### config.mk
export PLATFORM = asap7
export DESIGN_NAME = rf_ctx
export DESIGN_NICKNAME = d
export VERILOG_FILES = /design/src/rtl/rf_ctx.sv
export SDC_FILE = /design/constraint.sdc
export NUM_CORES = 1
export LEC_CHECK = 0
export ABC_AREA = 1
export ABC_CLOCK_PERIOD_IN_PS = 1160
export BUFFER_PORTS_ARGS = -buffer_cell BUFx2_ASAP7_75t_R
export CAP_MARGIN = 40
export CORE_MARGIN = 3
export CORE_UTILIZATION = 45
export CORNER = WC
export CTS_CLUSTER_DIAMETER = 10
export DETAILED_ROUTE_END_ITERATION = 10
export PLACE_DENSITY = 0.82
export SLEW_MARGIN = 20
export SYNTH_ARGS = -nofsm -noshare
export SYNTH_HDL_FRONTEND = slang
export SYNTH_SLANG_ARGS = --single-unit
### constraint.sdc
# times in ps, capacitances in fF
create_clock -name clk -period 1160 [get_ports clk]
set_clock_uncertainty 10 [all_clocks]
set_input_delay 116 -clock clk [delete_from_list [all_inputs] [get_ports clk]]
set_output_delay 116 -clock clk [all_outputs]
set_load 2 [all_outputs]
### src/rtl/rf_ctx.sv
// -----------------------------------------------------------------------------
// rf_ctx - register-file context save/restore engine.
//
// Save mode copies r0..r(NREG-1) (PC slot last) from a spare register-file
// read port to memory at base, base+1, ...  Restore mode reads the same memory
// block and writes each word back through the register-file write port.
// The CPU keeps its register file frozen while busy=1, so the combinational
// read data stays stable across memory wait states.
//
// Ports:
//   clk        in   system clock, rising edge
//   reset      in   asynchronous active-low reset
//   start      in   begin an operation (sampled only in IDLE)
//   mode       in   0 = save (RF -> memory), 1 = restore (memory -> RF)
//   base       in   memory base word address, captured at start
//   busy       out  operation in progress (through the DONE cycle)
//   done       out  one-cycle completion pulse
//   rf_ra      out  register-file read address
//   rf_rd      in   register-file read data (combinational from rf_ra)
//   rf_wen     out  register-file write enable
//   rf_wa      out  register-file write address
//   rf_din     out  register-file write data
//   mem_req    out  memory request
//   mem_we     out  memory write (1) / read (0), valid while mem_req=1
//   mem_addr   out  memory word address (base + idx, wraps)
//   mem_wdata  out  memory write data
//   mem_rdata  in   memory read data, valid in the mem_ack cycle
//   mem_ack    in   memory handshake, sampled while mem_req=1
// -----------------------------------------------------------------------------
module rf_ctx #(
    parameter int WIDTH     = 32,
    parameter int ADDR_SIZE = 4
) (
    input  logic                 clk,
    input  logic                 reset,
    input  logic                 start,
    input  logic                 mode,
    input  logic [WIDTH-1:0]     base,
    output logic                 busy,
    output logic                 done,
    output logic [ADDR_SIZE-1:0] rf_ra,
    input  logic [WIDTH-1:0]     rf_rd,
    output logic                 rf_wen,
    output logic [ADDR_SIZE-1:0] rf_wa,
    output logic [WIDTH-1:0]     rf_din,
    output logic                 mem_req,
    output logic                 mem_we,
    output logic [WIDTH-1:0]     mem_addr,
    output logic [WIDTH-1:0]     mem_wdata,
    input  logic [WIDTH-1:0]     mem_rdata,
    input  logic                 mem_ack
);

    typedef enum logic [2:0] {
        ST_IDLE = 3'd0,
        ST_SAVE = 3'd1,
        ST_RLD  = 3'd2,
        ST_RWR  = 3'd3,
        ST_DONE = 3'd4
    } state_e;

    localparam logic [ADDR_SIZE-1:0] IDX_LAST = {ADDR_SIZE{1'b1}};
    localparam logic [ADDR_SIZE-1:0] IDX_ONE  = {{(ADDR_SIZE-1){1'b0}}, 1'b1};

    state_e                 state_q, state_d;
    logic [ADDR_SIZE-1:0]   idx_q, idx_d;
    logic [WIDTH-1:0]       base_q, base_d;
    logic [WIDTH-1:0]       data_q, data_d;

    logic busy_s, done_s, rf_wen_s, mem_req_s, mem_we_s, save_s;

    // State and datapath registers; reset aborts any transfer in progress
    always_ff @(posedge clk or negedge reset) begin
        if (!reset) begin
            state_q <= ST_IDLE;
            idx_q   <= {ADDR_SIZE{1'b0}};
            base_q  <= {WIDTH{1'b0}};
            data_q  <= {WIDTH{1'b0}};
        end else begin
            state_q <= state_d;
            idx_q   <= idx_d;
            base_q  <= base_d;
            data_q  <= data_d;
        end
    end

    // Next-state and datapath update logic
    always_comb begin
        state_d = state_q;
        idx_d   = idx_q;
        base_d  = base_q;
        data_d  = data_q;
        case (state_q)
            ST_IDLE: begin
                if (start) begin
                    base_d  = base;
                    idx_d   = {ADDR_SIZE{1'b0}};
                    state_d = mode ? ST_RLD : ST_SAVE;
                end else begin
                    state_d = ST_IDLE;
                end
            end
            ST_SAVE: begin
                // Hold address/data until the memory accepts the write
                if (mem_ack) begin
                    if (idx_q == IDX_LAST) begin
                        state_d = ST_DONE;
                    end else begin
                        idx_d   = idx_q + IDX_ONE;
                        state_d = ST_SAVE;
                    end
                end else begin
                    state_d = ST_SAVE;
                end
            end
            ST_RLD: begin
                if (mem_ack) begin
                    data_d  = mem_rdata;
                    state_d = ST_RWR;
                end else begin
                    state_d = ST_RLD;
                end
            end
            ST_RWR: begin
                if (idx_q == IDX_LAST) begin
                    state_d = ST_DONE;
                end else begin
                    idx_d   = idx_q + IDX_ONE;
                    state_d = ST_RLD;
                end
            end
            ST_DONE: begin
                // start is deliberately ignored here; new work begins from IDLE
                state_d = ST_IDLE;
            end
            default: begin
                state_d = ST_IDLE;
            end
        endcase
    end

    // Output decode from the registered state
    always_comb begin
        busy_s    = 1'b0;
        done_s    = 1'b0;
        rf_wen_s  = 1'b0;
        mem_req_s = 1'b0;
        mem_we_s  = 1'b0;
        save_s    = 1'b0;
        case (state_q)
            ST_IDLE: begin
                busy_s = 1'b0;
            end
            ST_SAVE: begin
                busy_s    = 1'b1;
                mem_req_s = 1'b1;
                mem_we_s  = 1'b1;
                save_s    = 1'b1;
            end
            ST_RLD: begin
                busy_s    = 1'b1;
                mem_req_s = 1'b1;
            end
            ST_RWR: begin
                busy_s   = 1'b1;
                rf_wen_s = 1'b1;
            end
            ST_DONE: begin
                busy_s = 1'b1;
                done_s = 1'b1;
            end
            default: begin
                busy_s = 1'b0;
            end
        endcase
    end

    assign busy     = busy_s;
    assign done     = done_s;
    assign rf_wen   = rf_wen_s;
    assign mem_req  = mem_req_s;
    assign mem_we   = mem_we_s;
    assign rf_ra    = idx_q;
    assign rf_wa    = idx_q;
    assign rf_din   = data_q;
    // Zero-extended index added to the base; the sum wraps modulo 2^WIDTH
    assign mem_addr = base_q + {{(WIDTH-ADDR_SIZE){1'b0}}, idx_q};
    // Read data is only forwarded while saving so the bus idles at zero
    assign mem_wdata = save_s ? rf_rd : {WIDTH{1'b0}};

endmodule

### asap7_excerpts/config.mk
# Excerpt of asap7/config.mk
# A value set with ?= is a default, which the design's own settings replace.
export DONT_USE_CELLS          = *x1p*_ASAP7* *xp*_ASAP7*
export DONT_USE_CELLS          += SDF* ICG*
export PLACE_DENSITY ?= 0.60
export MIN_ROUTING_LAYER       ?= M2
export MIN_CLK_ROUTING_LAYER   ?= M4
export MAX_ROUTING_LAYER       ?= M7
### asap7_excerpts/tech.lef
# Excerpt of asap7/lef/asap7_tech_1x_201209.lef
LAYER M1
  TYPE ROUTING ;
  DIRECTION VERTICAL ;
  PITCH 0.036 ;
  WIDTH 0.018 ;
END M1
LAYER M2
  TYPE ROUTING ;
  DIRECTION HORIZONTAL ;
  WIDTH 0.018 ;
  PITCH 0.045 0.036 ;
END M2
LAYER M3
  TYPE ROUTING ;
  DIRECTION VERTICAL ;
  PITCH 0.036 ;
  WIDTH 0.018 ;
END M3
LAYER M4
  TYPE ROUTING ;
  DIRECTION HORIZONTAL ;
  PITCH 0.048 ;
  WIDTH 0.024 ;
END M4
LAYER M5
  TYPE ROUTING ;
  DIRECTION VERTICAL ;
  PITCH 0.048 ;
  WIDTH 0.024 ;
END M5
LAYER M6
  TYPE ROUTING ;
  DIRECTION HORIZONTAL ;
  PITCH 0.064 ;
  WIDTH 0.032 ;
END M6
LAYER M7
  TYPE ROUTING ;
  DIRECTION VERTICAL ;
  PITCH 0.064 ;
  WIDTH 0.032 ;
  TYPE ROUTING ;
  DIRECTION VERTICAL ;
END M7
# Excerpt of asap7/lef/asap7sc7p5t_28_R_1x_220121a.lef
SITE asap7sc7p5t
  CLASS CORE ;
  SIZE 0.054 BY 0.270 ;
END asap7sc7p5t
### asap7_excerpts/setRC.tcl
# Excerpt of asap7/setRC.tcl
# kohm/um and fF/um, for estimates until the routed wires are extracted.
set_layer_rc -layer M2 -resistance 4.62311E-02 -capacitance 1.84542E-01
set_layer_rc -layer M3 -resistance 3.63251E-02 -capacitance 1.53955E-01
set_layer_rc -layer M4 -resistance 2.03083E-02 -capacitance 1.89434E-01
set_layer_rc -layer M5 -resistance 1.93005E-02 -capacitance 1.71593E-01
set_layer_rc -layer M6 -resistance 1.18619E-02 -capacitance 1.76146E-01
set_layer_rc -layer M7 -resistance 1.25311E-02 -capacitance 1.47030E-01
set_wire_rc -signal -resistance 3.23151E-02 -capacitance 1.73323E-01
set_wire_rc -clock -resistance 5.13971E-02 -capacitance 1.44549E-01
### asap7_excerpts/cells.lib
/* An excerpt, not the whole library; the values are those that the flow read. It holds, for a
   selection of cell families, the type with the most instances after synthesis of the first run.
   Some cells of the worst setup path after layout of the first run are included. Delay tables are
   given for some arcs of that path, cut to the rows and columns near its slews and loads. Of an
   arc's conditions, only those that set its delay on the path are kept. The other tables are
   samples, cut to their first index points. Units and nominal conditions, the same in each file,
   are given once. Other cells, attributes and tables are omitted. */
/* asap7/lib/NLDM/asap7sc7p5t_AO_RVT_SS_nldm_211120.lib.gz */
library (asap7sc7p5t_AO_RVT_SS_nldm_211120) {
  delay_model : table_lookup;
  capacitive_load_unit (1,ff);
  leakage_power_unit : "1pW";
  time_unit : "1ps";
  voltage_unit : "1V";
  nom_temperature : 100;
  nom_voltage : 0.63;
  operating_conditions (PVT_0P63V_100C) {
    process : 1;
    temperature : 100;
    voltage : 0.63;
  }
  power_lut_template (power_template_7x7_x1) {
    variable_1 : input_transition_time;
    variable_2 : total_output_net_capacitance;
  }
  cell (AO21x1_ASAP7_75t_R) {
    area : 0.08748;
    leakage_power () {
      value : 1595.57;
    }
    pin (Y) {
      direction : output;
      function : "(A1 * A2) + (B)";
      internal_power () {
        related_pin : "B";
        when : "(!A1 * !A2)";
        rise_power (power_template_7x7_x1) {
          index_1 ("5, 10");
          index_2 ("0.72, 1.44");
          values ( \
            "0.0825674, 0.085276", \
            "0.0801757, 0.0829891" \
          );
        }
      }
    }
    pin (A1) {
      direction : input;
      capacitance : 0.514506;
      rise_capacitance : 0.514506;
      fall_capacitance : 0.50706;
    }
    pin (A2) {
      direction : input;
      capacitance : 0.528252;
      rise_capacitance : 0.528014;
      fall_capacitance : 0.528252;
    }
    pin (B) {
      direction : input;
      capacitance : 0.529141;
      rise_capacitance : 0.525341;
      fall_capacitance : 0.529141;
    }
  }
}
/* asap7/lib/NLDM/asap7sc7p5t_INVBUF_RVT_SS_nldm_220122.lib.gz */
library (asap7sc7p5t_INVBUF_RVT_SS_nldm_211120) {
  lu_table_template (delay_template_7x7_x1) {
    variable_1 : input_net_transition;
    variable_2 : total_output_net_capacitance;
  }
  cell (BUFx2_ASAP7_75t_R) {
    area : 0.0729;
    pin (Y) {
      direction : output;
      function : "A";
      timing () {
        related_pin : "A";
        timing_sense : positive_unate;
        timing_type : combinational;
        cell_rise (delay_template_7x7_x1) {
          index_1 ("10, 20, 40");
          index_2 ("1.44, 2.88, 5.76");
          values ( \
            "26.3042, 31.6256, 41.1868", \
            "29.897, 35.1704, 44.8399", \
            "36.702, 41.9959, 51.6744" \
          );
        }
      }
    }
    pin (A) {
      direction : input;
      capacitance : 0.5065;
      rise_capacitance : 0.5065;
      fall_capacitance : 0.506375;
    }
  }
  cell (INVx1_ASAP7_75t_R) {
    area : 0.04374;
    leakage_power () {
      value : 707.158;
    }
    pin (Y) {
      direction : output;
      function : "!A";
      timing () {
        related_pin : "A";
        timing_sense : negative_unate;
        timing_type : combinational;
        cell_rise (delay_template_7x7_x1) {
          index_1 ("40, 80");
          index_2 ("2.88, 5.76");
          values ( \
            "36.9058, 55.3468", \
            "49.924, 70.5385" \
          );
        }
      }
    }
    pin (A) {
      direction : input;
      capacitance : 0.578766;
      rise_capacitance : 0.578766;
      fall_capacitance : 0.578112;
    }
  }
}
/* asap7/lib/NLDM/asap7sc7p5t_OA_RVT_SS_nldm_211120.lib.gz */
library (asap7sc7p5t_OA_RVT_SS_nldm_211120) {
  lu_table_template (delay_template_7x7_x1) {
    variable_1 : input_net_transition;
    variable_2 : total_output_net_capacitance;
  }
  cell (OAI21x1_ASAP7_75t_R) {
    area : 0.11664;
    pin (Y) {
      direction : output;
      function : "(!A1 * !A2) + (!B)";
      timing () {
        related_pin : "A1";
        timing_sense : negative_unate;
        timing_type : combinational;
        cell_rise (delay_template_7x7_x1) {
          index_1 ("20, 40, 80");
          index_2 ("2.88, 5.76");
          values ( \
            "33.5061, 51.8059", \
            "39.6214, 58.0573", \
            "51.4414, 71.398" \
          );
        }
      }
    }
    pin (A1) {
      direction : input;
      capacitance : 1.02824;
      rise_capacitance : 1.02824;
      fall_capacitance : 1.01848;
    }
    pin (A2) {
      direction : input;
      capacitance : 0.874367;
      rise_capacitance : 0.874367;
      fall_capacitance : 0.872499;
    }
    pin (B) {
      direction : input;
      capacitance : 1.16756;
      rise_capacitance : 1.16664;
      fall_capacitance : 1.16756;
    }
  }
}
/* asap7/lib/NLDM/asap7sc7p5t_SIMPLE_RVT_SS_nldm_211120.lib.gz */
library (asap7sc7p5t_SIMPLE_RVT_SS_nldm_211120) {
  lu_table_template (delay_template_7x7_x1) {
    variable_1 : input_net_transition;
    variable_2 : total_output_net_capacitance;
  }
  power_lut_template (power_template_7x7_x1) {
    variable_1 : input_transition_time;
    variable_2 : total_output_net_capacitance;
  }
  cell (AND3x1_ASAP7_75t_R) {
    area : 0.08748;
    leakage_power () {
      value : 1507.8;
    }
    pin (Y) {
      direction : output;
      function : "(A * B * C)";
      internal_power () {
        related_pin : "C";
        rise_power (power_template_7x7_x1) {
          index_1 ("5, 10, 20");
          index_2 ("0.72, 1.44, 2.88");
          values ( \
            "0.080771, 0.0837725, 0.0868587", \
            "0.0788434, 0.0817782, 0.0848613", \
            "0.0761583, 0.0789073, 0.0819242" \
          );
        }
      }
    }
    pin (A) {
      direction : input;
      capacitance : 0.548668;
      rise_capacitance : 0.547046;
      fall_capacitance : 0.548668;
    }
    pin (B) {
      direction : input;
      capacitance : 0.511133;
      rise_capacitance : 0.511133;
      fall_capacitance : 0.501984;
    }
    pin (C) {
      direction : input;
      capacitance : 0.510343;
      rise_capacitance : 0.510343;
      fall_capacitance : 0.499426;
    }
  }
  cell (FAx1_ASAP7_75t_R) {
    area : 0.20412;
    pin (CON) {
      direction : output;
      function : "(!A * !B) + (!A * !CI) + (!B * !CI)";
      timing () {
        related_pin : "A";
        timing_sense : negative_unate;
        timing_type : combinational;
        when : "(!B * CI)";
        cell_fall (delay_template_7x7_x1) {
          index_1 ("80, 160, 320");
          index_2 ("1.44, 2.88, 5.76");
          values ( \
            "46.6109, 60.6849, 86.3169", \
            "60.5383, 77.3179, 106.669", \
            "79.7614, 102.174, 138.652" \
          );
        }
      }
    }
    pin (SN) {
      direction : output;
      function : "(A * B * !CI) + (A * !B * CI) + (!A * B * CI) + (!A * !B * !CI)";
    }
    pin (A) {
      direction : input;
      capacitance : 1.68142;
      rise_capacitance : 1.68142;
      fall_capacitance : 1.67812;
    }
    pin (B) {
      direction : input;
      capacitance : 1.83977;
      rise_capacitance : 1.83875;
      fall_capacitance : 1.83977;
    }
    pin (CI) {
      direction : input;
      capacitance : 1.3961;
      rise_capacitance : 1.3915;
      fall_capacitance : 1.3961;
    }
  }
  cell (NAND2x2_ASAP7_75t_R) {
    area : 0.1458;
    pin (Y) {
      direction : output;
      function : "(!A) + (!B)";
      timing () {
        related_pin : "B";
        timing_sense : negative_unate;
        timing_type : combinational;
        cell_fall (delay_template_7x7_x1) {
          index_1 ("40, 80, 160");
          index_2 ("1.44, 2.88, 5.76");
          values ( \
            "17.7914, 22.8616, 30.7435", \
            "22.7876, 29.7979, 40.5806", \
            "28.6457, 38.2814, 53.3869" \
          );
        }
      }
    }
    pin (A) {
      direction : input;
      capacitance : 1.79122;
      rise_capacitance : 1.79122;
      fall_capacitance : 1.73033;
    }
    pin (B) {
      direction : input;
      capacitance : 1.91095;
      rise_capacitance : 1.91095;
      fall_capacitance : 1.90864;
    }
  }
  cell (NOR2x2_ASAP7_75t_R) {
    area : 0.1458;
    pin (Y) {
      direction : output;
      function : "(!A * !B)";
      timing () {
        related_pin : "B";
        timing_sense : negative_unate;
        timing_type : combinational;
        cell_rise (delay_template_7x7_x1) {
          index_1 ("20, 40, 80");
          index_2 ("1.44, 2.88");
          values ( \
            "16.6781, 21.4803", \
            "20.7427, 27.0768", \
            "25.6614, 34.1829" \
          );
        }
      }
    }
    pin (A) {
      direction : input;
      capacitance : 1.81013;
      rise_capacitance : 1.75854;
      fall_capacitance : 1.81013;
    }
    pin (B) {
      direction : input;
      capacitance : 1.92722;
      rise_capacitance : 1.92722;
      fall_capacitance : 1.9247;
    }
  }
}
# [Yosys cells after proc, flatten, opt, wreduce, memory -nomap -nowiden]
# Index checks and enable logic that the tools add are counted.
# W data, S select, Z words.
[totals] regBits=71 inputBits=101 out_inout_bits=109 word_cells=37
[classes] addsub=2 n_eq_ne=7 mux=17 reduce_logical=7
[op_table] operator="$add A32 B4 Y32" count=1
[op_table] operator="$mux W32" count=1
[op_table] operator="$mux W4" count=3
[op_table] operator="$pmux W3 S4" count=1
[op_table] operator="$pmux W4 S3" count=1
[op_table] operator="$mux W3" count=3
[op_table] operator="$eq A3 B2 Y1 const B" count=2
[op_table] operator="$mux W1" count=6
[op_table] operator="$add A4 B1 Y4 const B" count=1
[op_table] operator="$eq A4 B4 Y1 const B" count=1
[op_table] operator="$mux W2" count=2
[op_table] operator="$ne A2 B2 Y1 const B" count=2
[op_table] operator="$reduce_and A2 Y1" count=2
[op_table] operator="$reduce_or A4 Y1" count=1
[op_table] operator="$eq A3 B1 Y1 const B" count=1
[op_table] operator="$eq A3 B3 Y1 const B" count=1
[op_table] operator="$logic_not A3 Y1" count=1
[op_table] operator="$reduce_and A3 Y1" count=1
[op_table] operator="$reduce_bool A3 Y1" count=1
[op_table] operator="$reduce_or A2 Y1" count=1

# [Longest topological paths before layout]
# Gate-level depths: netlist of the first run.
[depth] depth_word=4 depth_mapped=10

# [Worst setup path after synthesis of the first run]
# OpenSTA, ideal clock, no wires.
[synth_timing] path_type="flip-flop to output port" from="register idx_q[1] (netlist: rf_ra[1])" to="output mem_addr[28]" t_arrival_ps=445.3 t_required_ps=1034.0 slack_ps=588.7 stages_incl_launch_ff=9 path_buffers=1 path_cell_list="DFFASRHQNx1 INVx1 FAx1 OAI21x1 AND3x1 BUFx6f AND2x2 AOI21x1 NOR2x2"
[synth_via] elab_chain_cells=1
[synth_lines] item="from (decl)" line_no="66" rtl="logic [ADDR_SIZE-1:0] idx_q, idx_d;"
[synth_lines] item="from (signal assigned)" line_no="76" rtl="idx_q <= {ADDR_SIZE{1'b0}};"
[synth_lines] item="from (signal assigned)" line_no="81" rtl="idx_q <= idx_d;"
[synth_lines] item="$add A32 B4 Y32" line_no="187" rtl="assign mem_addr = base_q + {{(WIDTH-ADDR_SIZE){1'b0}}, idx_q};"
[synth_lines] item="to (decl)" line_no="48" rtl="output logic [WIDTH-1:0] mem_addr,"
# Every way passes these cells.

# [Worst setup path in the final report of the first run]
[layout_timing] from="register idx_q[1] (netlist: rf_ra[1])" to="output mem_addr[30]"
# Same word-level chain as after synthesis.

# [Cells and area after synthesis of the first run, for the excerpt's cell types]
[synth_cell_usage] cell="AND3x1" count=76 area_um2=6.648
[synth_cell_usage] cell="AO21x1" count=73 area_um2=6.386
[synth_cell_usage] cell="INVx1" count=73 area_um2=3.193
[synth_cell_usage] cell="BUFx2" count=26 area_um2=1.895
[synth_cell_usage] cell="NOR2x2" count=5 area_um2=0.729
[synth_cell_usage] cell="OAI21x1" count=4 area_um2=0.467
[synth_cell_usage] cell="NAND2x2" count=2 area_um2=0.292
[synth_cell_usage] cell="FAx1" count=1 area_um2=0.204
[synth_cell_usage] cell="other types (23)" count=225 area_um2=43.244
[synth_cell_usage] cell="all cells" count=485 area_um2=63.058

# [Cell delays on the worst setup path of the routed design of the first run]
# With extracted wires. A load is pins plus wire; the timer also models wire resistance, so a delay can differ from the table's value at that load.
[layout_launch] path_type="flip-flop to output port" launch_clk_at_ps=94.4
[layout_path_arcs] cell="DFFASRHQNx1" arc="CLK -> QN" edge_in_out="rise -> fall" input_wire_delay_ps=0.0 input_transition_ps=36.2 output_load_fF=4.16 arc_delay_ps=124.0
[layout_path_arcs] cell="INVx1" arc="A -> Y" edge_in_out="fall -> rise" input_wire_delay_ps=0.2 input_transition_ps=74.7 output_load_fF=4.47 arc_delay_ps=59.3
[layout_path_arcs] cell="FAx1" arc="A -> CON" edge_in_out="rise -> fall" input_wire_delay_ps=0.2 input_transition_ps=80.5 output_load_fF=2.06 arc_delay_ps=52.7
[layout_path_arcs] cell="OAI21x1" arc="A1 -> Y" edge_in_out="fall -> rise" input_wire_delay_ps=0.1 input_transition_ps=64.5 output_load_fF=3.99 arc_delay_ps=54.1
[layout_path_arcs] cell="AND3x1" arc="A -> Y" edge_in_out="rise -> rise" input_wire_delay_ps=0.4 input_transition_ps=76.7 output_load_fF=8.42 arc_delay_ps=102.4
[layout_path_arcs] cell="NAND2x2" arc="B -> Y" edge_in_out="rise -> fall" input_wire_delay_ps=1.7 input_transition_ps=132.9 output_load_fF=4.99 arc_delay_ps=45.1
[layout_path_arcs] cell="NOR2x2" arc="B -> Y" edge_in_out="fall -> rise" input_wire_delay_ps=0.7 input_transition_ps=56.7 output_load_fF=2.65 arc_delay_ps=28.7
[layout_path_arcs] cell="XOR2x1" arc="A -> Y" edge_in_out="rise -> rise" input_wire_delay_ps=0.3 input_transition_ps=36.9 output_load_fF=0.75 arc_delay_ps=35.6
[layout_path_arcs] cell="BUFx2" arc="A -> Y" edge_in_out="rise -> rise" input_wire_delay_ps=0.1 input_transition_ps=25.5 output_load_fF=2.35 arc_delay_ps=35.0
[layout_path_end] t_arrival_ps=635.2 t_required_ps=1034.0 slack_ps=398.8

==> metrics, run 1 <==
CP cell instances=INVx1 -> FAx1 -> OAI21x1 -> AND3x1 -> NAND2x2 -> NOR2x2 -> XOR2x1 -> BUFx2; IO Pins=210; DR pass1 iterations=4; Tmin final=761.2 ps; Hold Violations, Final=0; Max clock buf depth=2; total wire length=2.002 mm; Max-cap violations=0; first-pass GRT wire length=2.935 mm; CP Buf/Inv Count=2; design area=83.62 um^2; vias in the first global route=5095; total CTS buffers=9; starting density of the core=47.24%; vias=5296; Worst-Skew Late Latency=94 ps; Setup-failing EPs final=0; CTS H-tree lvls=3; final core utilization=62.64%; CP required=1034 ps; Root Driver=BUFx4; port buffer count=209; Worst path max stage delay=124 ps; DR WL/cell=2.386 um; CTS sink count=71; layout cell share with drive strength beyond 1=39.87%; outcome=finished, final reports clean; Pleak=0.8359 uW; Unique masters post-synth=31; footprint of the multi-input gates=30.49 um^2; PD cells=4420 nW/um^2; Seq/Total Area, Yosys=42.68%; post-synthesis async set-or-reset flop share=100.0%; setup TNS=0 ps; crit-path max FO=8; die span in y=17.84 um; most common cell after layout, fill and taps aside=BUFx2; most frequent cells in the layout=BUFx2 (213), AND3x1 (76), INVx1 (73), AO21x1 (73); M3 wire length=863 um; kind of critical path=reg -> out; FMAX=1314 MHz; Max rail drop VDD=1399 uV; Vias/cell=6.312; post-CTS setup buffers=0; Cells after Synth=485; RSZ-0062 raised after global routing=false; clk slew on worst S/H paths=37 ps; RePlAce Congestion=0.5586; measured slew at the worst slew-check pin=204.3 ps; PostCTS Resize Cnt=0; Avg Cell Area, Syn=0.1300 um^2; mapped cell area=63.06 um^2; final net count=852; Slew Viols, Final=0; crit path DAT=635 ps; Startpoint Class=register; largest net degree at the start of global routing=43; slowest CP cell=DFFASRHQNx1; Worst Hold Class=in -> async; wl on M2=544 um; Setup crit end kind=output port; Filler cells=702; Row Count=42; post-detailed-route DRC marker count=0; register bit total from synthesis=71; hold buffers post-CTS=0; ANT cells=0; total power=369.6 uW; Reg area=26.91 um^2; Die Width=17.84 um; Placeable Area=133.5 um^2; period utilization=65.62%; die area=318.2 um^2; post-route ant nets=0; GRT overflow=0; ys flop type=DFFASRHQNx1; Slew HR=36.17%; Yosys Warn Count=1; total track usage=7.428%; family with the most delay on the worst path=simple AND/OR/NAND/NOR gates; HPWL Detailed=1.662 mm; 1st-iter DRT viols=142; TritonCTS clock tree=done; dpl cell area=81.82 um^2; Area growth syn-to-layout=32.60%; M4 Wirelength=410 um
==> logic make-up (layout without fill, tap and decap cells) <==
group           Yosys count  after routing  synth area share [%]
xor+xnor                 22             22                 5.711
flops                    71             71                 42.68
simple gates            195            195                 28.79
compound gates           91             91                 13.53
fa+ha+maj                 1              1                0.3237
other cells               1             71               0.06936
buf+inv                 104            304                 8.902
==> cells in the mapped netlist, types with 2 or more instances <==
cell | n | area [um^2]
NAND2x2 | 2 | 0.2916
AND4x1 | 5 | 0.5103
DFFASRHQNx1 | 71 | 26.91
AND2x2 | 39 | 3.412
OR3x1 | 3 | 0.2624
NOR2x1 | 41 | 3.587
AOI21x1 | 7 | 0.8165
OAI21x1 | 4 | 0.4666
NAND3x1 | 5 | 0.8019
BUFx6f | 2 | 0.2916
BUFx3 | 2 | 0.1750
AO21x1 | 73 | 6.386
NAND2x1 | 15 | 1.312
AO221x1 | 2 | 0.2916
NOR2x2 | 5 | 0.7290
AND3x1 | 76 | 6.648
OA21x2 | 3 | 0.3062
INVx1 | 73 | 3.193
BUFx2 | 26 | 1.895
XOR2x2 | 17 | 2.726
XOR2x1 | 4 | 0.6998
==> per-layer routing <==
metal	share of wire (%)	global-route usage, %	vias up
M6	0	0	2
M2	27	11.84	2724
M1	-	-	1997
M3	43	13.63	433
M5	9.1	4.009	2
M7	0	0	-
M4	20	7.616	138
==> flip-flops by register name (all words and copies together), names as in the netlist <==
register	count
rf_ra	4
base_q	32
rf_din	32
state_q	3
==> worst paths after layout <==
kind | start | to | slack, ps | cells after the start
worst min-delay path | reset | base_q[29]$_DFFE_PN0P_ | 35 | 1
worst max-delay path | rf_ra[1]$_DFFE_PN0P_ | mem_addr[30] | 399 | 8
max in group asynchronous | reset | rf_din[11]$_DFFE_PN0P_ | 912 | 2
min in group clk | base[30] | base_q[30]$_DFFE_PN0P_ | 36 | 2
worst min register to register | rf_ra[1]$_DFFE_PN0P_ | rf_ra[1]$_DFFE_PN0P_ | 91 | 1
worst max register to register | state_q[1]$_DFF_PN0_ | rf_din[20]$_DFFE_PN0P_ | 525 | 8
==> report_power, final <==
group / internal (uW) / switching, uW / leakage (uW)
Sequential: 93.4 / 19.3 / 0.161
Clock: 18.0 / 22.0 / 0.0305
Combinational: 101 / 115 / 0.644
==> layout make-up <==
type	instances	area share [%]
Tap cell	84	2.929
Inverter	74	3.906
Clock buffer	11	1.552
Sequential cell	71	32.19
Multi-Input combinational cell	309	36.46
Timing Repair Buffer	214	18.67
Clock inverter	5	0.5754
Tie cell	71	3.714
==> metrics by stage <==
step           hold slack (ps)  cells  setup slack (ps)
2_1_floorplan            77.75    555             588.7
3_3_place_gp             88.11    823             518.6
4_1_cts                  33.02    839             393.9
5_1_grt                  27.20    839             362.0
3_5_place_dp             91.92    823             504.4
6_report                 34.70    839             398.8
Note: power is estimated with default switching activity, not from simulation.
==> run 2, diff against run 1 <==
Settings changed: ABC_AREA 1 to 0, ABC_CLOCK_PERIOD_IN_PS 1160 to 750, PLACE_DENSITY 0.82 to 0.83.
Clock period 1160 ps to 750 ps, I/O delays scaled along.
==> metrics, run 2 <==
Root Driver=BUFx4 (unchanged); RSZ-0062 raised after global routing=false (unchanged); Worst-Skew Late Latency=90 ps (was 94 ps); TritonCTS clock tree=done (unchanged); Tmin final=722.3 ps; die span in y=17.36 um (was 17.84 um); Slew HR=20.97% (was 36.17%); pre-CTS setup slack=79.82 ps (was 504.4 ps); xor and xnor fraction of the mapped netlist area=7.727% (was 5.711%); M3 Usage GRT=13.44% (was 13.63%); Reg area=26.91 um^2 (unchanged); Yosys Warn Count=1 (unchanged); Unique masters post-synth=28 (was 31); Hold Violations, Final=0 (unchanged); post-detailed-route DRC marker count=0 (unchanged); vias=5021 (was 5296); Slew Viols, Final=0 (unchanged); Vias/cell=6.057 (was 6.312); slack of the critical path=27.69 ps (was 398.8 ps); Die Width=17.36 um (was 17.84 um); Cells after Synth=414 (was 485); Setup crit end kind=output port (unchanged); cell taking the most area after synthesis=DFFASRHQNx1 (unchanged); mapped cell area=58.12 um^2 (was 63.06 um^2); largest family of logic cells by synthesized area=simple AND/OR/NAND/NOR gates (unchanged); vias in the first global route=4681 (was 5095); crit path DAT=637 ps (was 635 ps); register bit total from synthesis=71 (unchanged); Avg Cell Area, Syn=0.1404 um^2 (was 0.1300 um^2); Setup-failing EPs final=0 (unchanged); first-pass GRT wire length=2.665 mm (was 2.935 mm); crit-path max FO=7 (was 8); design area=83.73 um^2 (was 83.62 um^2); Hold Slack=3.308 ps (was 34.70 ps); largest net degree at the start of global routing=68 (was 43); Max clock buf depth=2 (unchanged); compound-gate portion of the synthesized area=13.40% (was 13.53%); FF-to-FF End=rf_din[8]$_DFFE_PN0P_ (was rf_din[20]$_DFFE_PN0P_); HPWL Detailed=1.510 mm (was 1.662 mm); footprint of the multi-input gates=27.00 um^2 (was 30.49 um^2); FMAX=1384 MHz; Row Count=41 (was 42); die area=301.5 um^2 (was 318.2 um^2); Placeable Area=125.5 um^2 (was 133.5 um^2); period utilization=96.31%; M2 Use GR=11.83% (was 11.84%); CTS H-tree lvls=3 (unchanged); setup TNS=0 ps (unchanged); total CTS buffers=9 (unchanged); count leader, synth=DFFASRHQNx1 (was AND3x1); post-route insts no fill=829 (was 839); 1st-iter DRT viols=124 (was 142); GRT overflow=0 (unchanged); Max rail drop VDD=1675 uV (was 1399 uV); starting density of the core=46.30% (was 47.24%); Worst Hold Class=in -> async (unchanged); DR pass1 iterations=3 (was 4); area share of the largest cell type after synthesis=46.31% (was 42.68%); Synth area leaders=DFFASRHQNx1 (46%), NOR2x1 (9.6%), AO21x1 (9.3%) (was DFFASRHQNx1 (43%), AND3x1 (11%), AO21x1 (10%)); outcome=finished, final reports clean (unchanged); layout cell share with drive strength beyond 1=50.87% (was 39.87%); Simple-Gate Fraction of Synth Area=23.88% (was 28.79%); kind of critical path=reg -> out (unchanged); final net count=844 (was 852); reg2reg path depth=4 (was 8); PD cells=4981 nW/um^2 (was 4420 nW/um^2); Startpoint Class=register (unchanged); most frequent cells in the layout=BUFx2 (273), DFFASRHQNx1 (71), TIEHIx1 (71), NOR2x1 (64), AO21x1 (62) (was BUFx2 (213), AND3x1 (76), INVx1 (73), AO21x1 (73)); total track usage=7.070% (was 7.428%); Pleak=0.8923 uW (was 0.8359 uW); IO Pins=210 (unchanged); Seq/Total Area, Yosys=46.31% (was 42.68%); DR WL/cell=2.259 um (was 2.386 um); CP required=665 ps (was 1034 ps); most common cell after layout, fill and taps aside=BUFx2 (unchanged); GR peak layer=M3 (unchanged); ANT cells=0 (unchanged); clk slew on worst S/H paths=36 ps (was 37 ps); Worst R2R Setup Slack=255 ps (was 525 ps); CTS sink count=71 (unchanged); Area growth syn-to-layout=44.08% (was 32.60%); total wire length=1.873 mm (was 2.002 mm); top cells by count, synth=DFFASRHQNx1 (71), NOR2x1 (64), AO21x1 (62) (was AND3x1 (76), AO21x1 (73), INVx1 (73)); post-route ant nets=0 (unchanged); adder-cell share of the synthesized area=1.254% (was 0.3237%); post-synthesis async set-or-reset flop share=100.0% (unchanged); port buffer count=209 (unchanged); measured slew at the worst slew-check pin=252.9 ps (was 204.3 ps); ys flop type=DFFASRHQNx1 (unchanged); Cells after DPL=752 (was 823); RePlAce Congestion=0.5884 (was 0.5586); dpl cell area=77.08 um^2 (was 81.82 um^2); GR M4 Demand/Resource=5.515% (was 7.616%); Critical R2R Launch=state_q[1]$_DFF_PN0_ (unchanged); Filler cells=625 (was 702); Max-cap violations=0 (unchanged)
[run 2: worst max path at each step]
stage                           from            to  slack [ps]  cells past startpoint
5_1_grt         rf_ra[0]$_DFFE_PN0P_  mem_addr[26]           6                      9
3_3_place_gp   base_q[0]$_DFFE_PN0P_  mem_addr[30]          91                      9
2_1_floorplan   rf_ra[0]$_DFFE_PN0P_  mem_addr[26]         117                     10
6_report        rf_ra[0]$_DFFE_PN0P_  mem_addr[26]          28                      9
3_5_place_dp   base_q[0]$_DFFE_PN0P_  mem_addr[26]          80                      9
4_1_cts         rf_ra[0]$_DFFE_PN0P_  mem_addr[26]           2                      9
[run 2: critical path, stage by stage, from the launching register on]
cell and delay (ps):
DFFASRHQNx1 96, OR2x2 46, INVx1 20, FAx1 38, MAJx2 53, MAJx2 57, OR4x2 86, OR4x1 66
XOR2x2 53, BUFx2 31
[run 2: cell type report]
cell class | count | share of cell area [%]
Inverter | 44 | 2.298
Tie cell | 71 | 3.709
Sequential cell | 71 | 32.14
Multi-Input combinational cell | 269 | 32.25
Timing Repair Buffer | 276 | 24.17
Tap cell | 82 | 2.856
Clock buffer | 16 | 2.577
[run 2: per-layer routing]
metal | wire length [um] | up-vias
M1 | - | 1911
M2 | 534 | 2618
M3 | 839 | 355
M4 | 324 | 133
M5 | 174 | 4
M6 | 0 | 0
M7 | 0 | -
[run 2: where the power goes]
group	internal [uW]	total, uW	switching (uW)
combinational	105	187	81.4
sequential	119	158	38.3
clock	42.2	72.0	29.7
[run 2: cell families after synthesis]
| group | Yosys count |
|---|---|
| AND/OR/NAND/NOR | 153 |
| buffers and inverters | 74 |
| AO/OA/AOI/OAI | 82 |
| other | 1 |
| adder cells (fa/ha/maj) | 5 |
| flip-flops | 71 |
| XOR/XNOR | 28 |
[run 2: metrics by stage]
stage	power, uW	utilization [%]
3_3_place_gp	338.8	61.41
2_1_floorplan	281.8	-
3_5_place_dp	342.2	61.41
5_1_grt	434.1	66.70
6_report	417.1	66.70
4_1_cts	415.6	64.47
[run 2: repair_timing]
item / CTS / global route
resized for setup: 1 / 0
setup buffers: 1 / 7
pin swaps: 0 / 1
hold buffers: 22 / 30
endpoints found under the hold margin: 22 / 30
endpoints found under the setup margin: 6 / 7
gates cloned: 0 / 1
==> run 3, diff against run 2 <==
Settings changed: CORE_UTILIZATION 45 to 49, PLACE_DENSITY 0.83 to 0.89.
==> metrics, run 3 (synthesized netlist as in run 2, its figures left out) <==
CTS H-tree lvls=3 (unchanged); Setup crit end kind=output port (unchanged); port buffer count=209 (unchanged); Worst-Skew Late Latency=89 ps (was 90 ps); Pleak=0.8547 uW (was 0.8923 uW); Die Width=16.89 um (was 17.36 um); RePlAce Congestion=0.5504 (was 0.5884); post-detailed-route DRC marker count=0 (unchanged); vias=4864 (was 5021); vias in the first global route=4488 (was 4681); Max-cap violations=0 (unchanged); Area growth syn-to-layout=40.01% (was 44.08%); largest net degree at the start of global routing=67 (was 68); Setup-failing EPs final=0 (unchanged); post-route insts no fill=805 (was 829); most frequent cells in the layout=BUFx2 (261), DFFASRHQNx1 (71), TIEHIx1 (71), NOR2x1 (64), AO21x1 (62) (was BUFx2 (273), DFFASRHQNx1 (71), TIEHIx1 (71), NOR2x1 (64), AO21x1 (62)); Tmin final=727.9 ps (was 722.3 ps); Slew HR=34.69% (was 20.97%); IO Pins=210 (unchanged); kind of critical path=reg -> out (unchanged); most common cell after layout, fill and taps aside=BUFx2 (unchanged); Max rail drop VDD=2376 uV (was 1675 uV); CP required=665 ps (about the same); DR WL/cell=2.301 um (was 2.259 um); final core utilization=71.20% (was 66.70%); clk slew on worst S/H paths=31 ps (was 36 ps); RSZ-0062 raised after global routing=false (unchanged); FMAX=1374 MHz (was 1384 MHz); PD cells=4761 nW/um^2 (was 4981 nW/um^2); layout cell share with drive strength beyond 1=49.79% (was 50.87%); 1st-iter DRT viols=124 (unchanged); outcome=finished, final reports clean (unchanged); die area=285.3 um^2 (was 301.5 um^2); period utilization=97.05% (was 96.31%); Row Count=39 (was 41); total track usage=7.356% (was 7.070%); CTS sink count=71 (unchanged); starting density of the core=50.85% (was 46.30%); Startpoint Class=register (unchanged); first-pass GRT wire length=2.599 mm (was 2.665 mm); Slew Viols, Final=0 (unchanged); DR pass1 iterations=3 (unchanged); GRT overflow=0 (unchanged); ANT cells=0 (unchanged); Root Driver=BUFx4 (unchanged); Max clock buf depth=2 (unchanged); crit-path max FO=8 (was 7); Placeable Area=114.3 um^2 (was 125.5 um^2); Vias/cell=6.042 (was 6.057); final net count=830 (was 844); crit path DAT=643 ps (was 637 ps); total wire length=1.852 mm (was 1.873 mm); total CTS buffers=9 (unchanged); total power=387.4 uW (was 417.1 uW); setup TNS=0 ps (unchanged); HPWL Detailed=1.534 mm (was 1.510 mm); die span in y=16.89 um (was 17.36 um); Cells after DPL=748 (was 752); Hold Violations, Final=0 (unchanged); post-route ant nets=0 (unchanged); Worst Hold Class=in -> reg (was in -> async); measured slew at the worst slew-check pin=209.0 ps (was 252.9 ps); TritonCTS clock tree=done (unchanged)
-- run 3: changes by cell type in the layout (fill, tap and decap cells not counted) --
| cell | before | now |
|---|---|---|
| OR4x1 | 13 | 12 |
| BUFx8 | 2 | 0 |
| BUFx10 | 4 | 0 |
| BUFx2 | 273 | 261 |
| INVx1 | 44 | 43 |
| INVx2 | 0 | 1 |
| BUFx5 | 2 | 1 |
-- run 3: worst max-delay path, stage by stage, from the launching register on --
cell and delay [ps]:
DFFASRHQNx1 102, OR2x2 51, INVx2 17, FAx1 33, MAJx2 52, MAJx2 55
OR4x2 91, OR4x1 67, XOR2x2 52, BUFx2 31
-- run 3: layer usage --
metal	GRT usage (%)	wire, um	vias up
M7	0	0	-
M6	0	0	0
M5	6.147	231	4
M4	5.601	310	138
M3	12.99	779	361
M2	12.11	531	2487
M1	-	-	1874
-- run 3: timing repair --
item,in CTS,in global routing
hold buffers,0,40
pin swaps,1,2
gates resized for setup,1,1
endpoints found under the hold margin,0,41
setup endpoints to repair,7,6
setup buffers,4,3
-- run 3: report_power, final --
part / switching (uW) / internal, uW
Combinational: 81.1 / 105
Clock: 25.6 / 17.9
Sequential: 38.1 / 119
Total: 145 / 242
-- run 3: path summary, 6_finish.rpt --
| kind | start | end | slack (ps) | cells past startpoint |
|---|---|---|---|---|
| max in group asynchronous | reset | base_q[27]$_DFFE_PN0P_ | 508 | 3 |
| min in group asynchronous | reset | rf_din[12]$_DFFE_PN0P_ | 27 | 2 |
| min reg2reg | rf_din[22]$_DFFE_PN0P_ | rf_din[22]$_DFFE_PN0P_ | 96 | 2 |
| max reg2reg | state_q[1]$_DFF_PN0_ | rf_din[6]$_DFFE_PN0P_ | 307 | 5 |
| max | rf_ra[0]$_DFFE_PN0P_ | mem_addr[29] | 22 | 9 |
| min | mem_rdata[17] | rf_din[17]$_DFFE_PN0P_ | 5 | 2 |
-- run 3: layout make-up --
type / count / area, um^2
multi-input combinational: 268 / 26.90
tap: 78 / 2.274
sequential: 71 / 26.91
clock buffer: 10 / 0.9914
fill: 560 / 32.92
timing repair buffer: 263 / 19.25
tie: 71 / 3.106
inverter: 44 / 1.939
-- run 3: per-stage QoR --
stage                     worst slack [ps]  cell area [um^2]  hold slack [ps]
final                                22.12             81.37            5.043
after global routing                0.7424             81.37          0.04829
after CTS                            8.722             78.22            1.149
after detailed placement             78.04             76.92            96.60
after global placement               91.51             76.92            96.39
after floorplan                      116.8             61.18            36.75
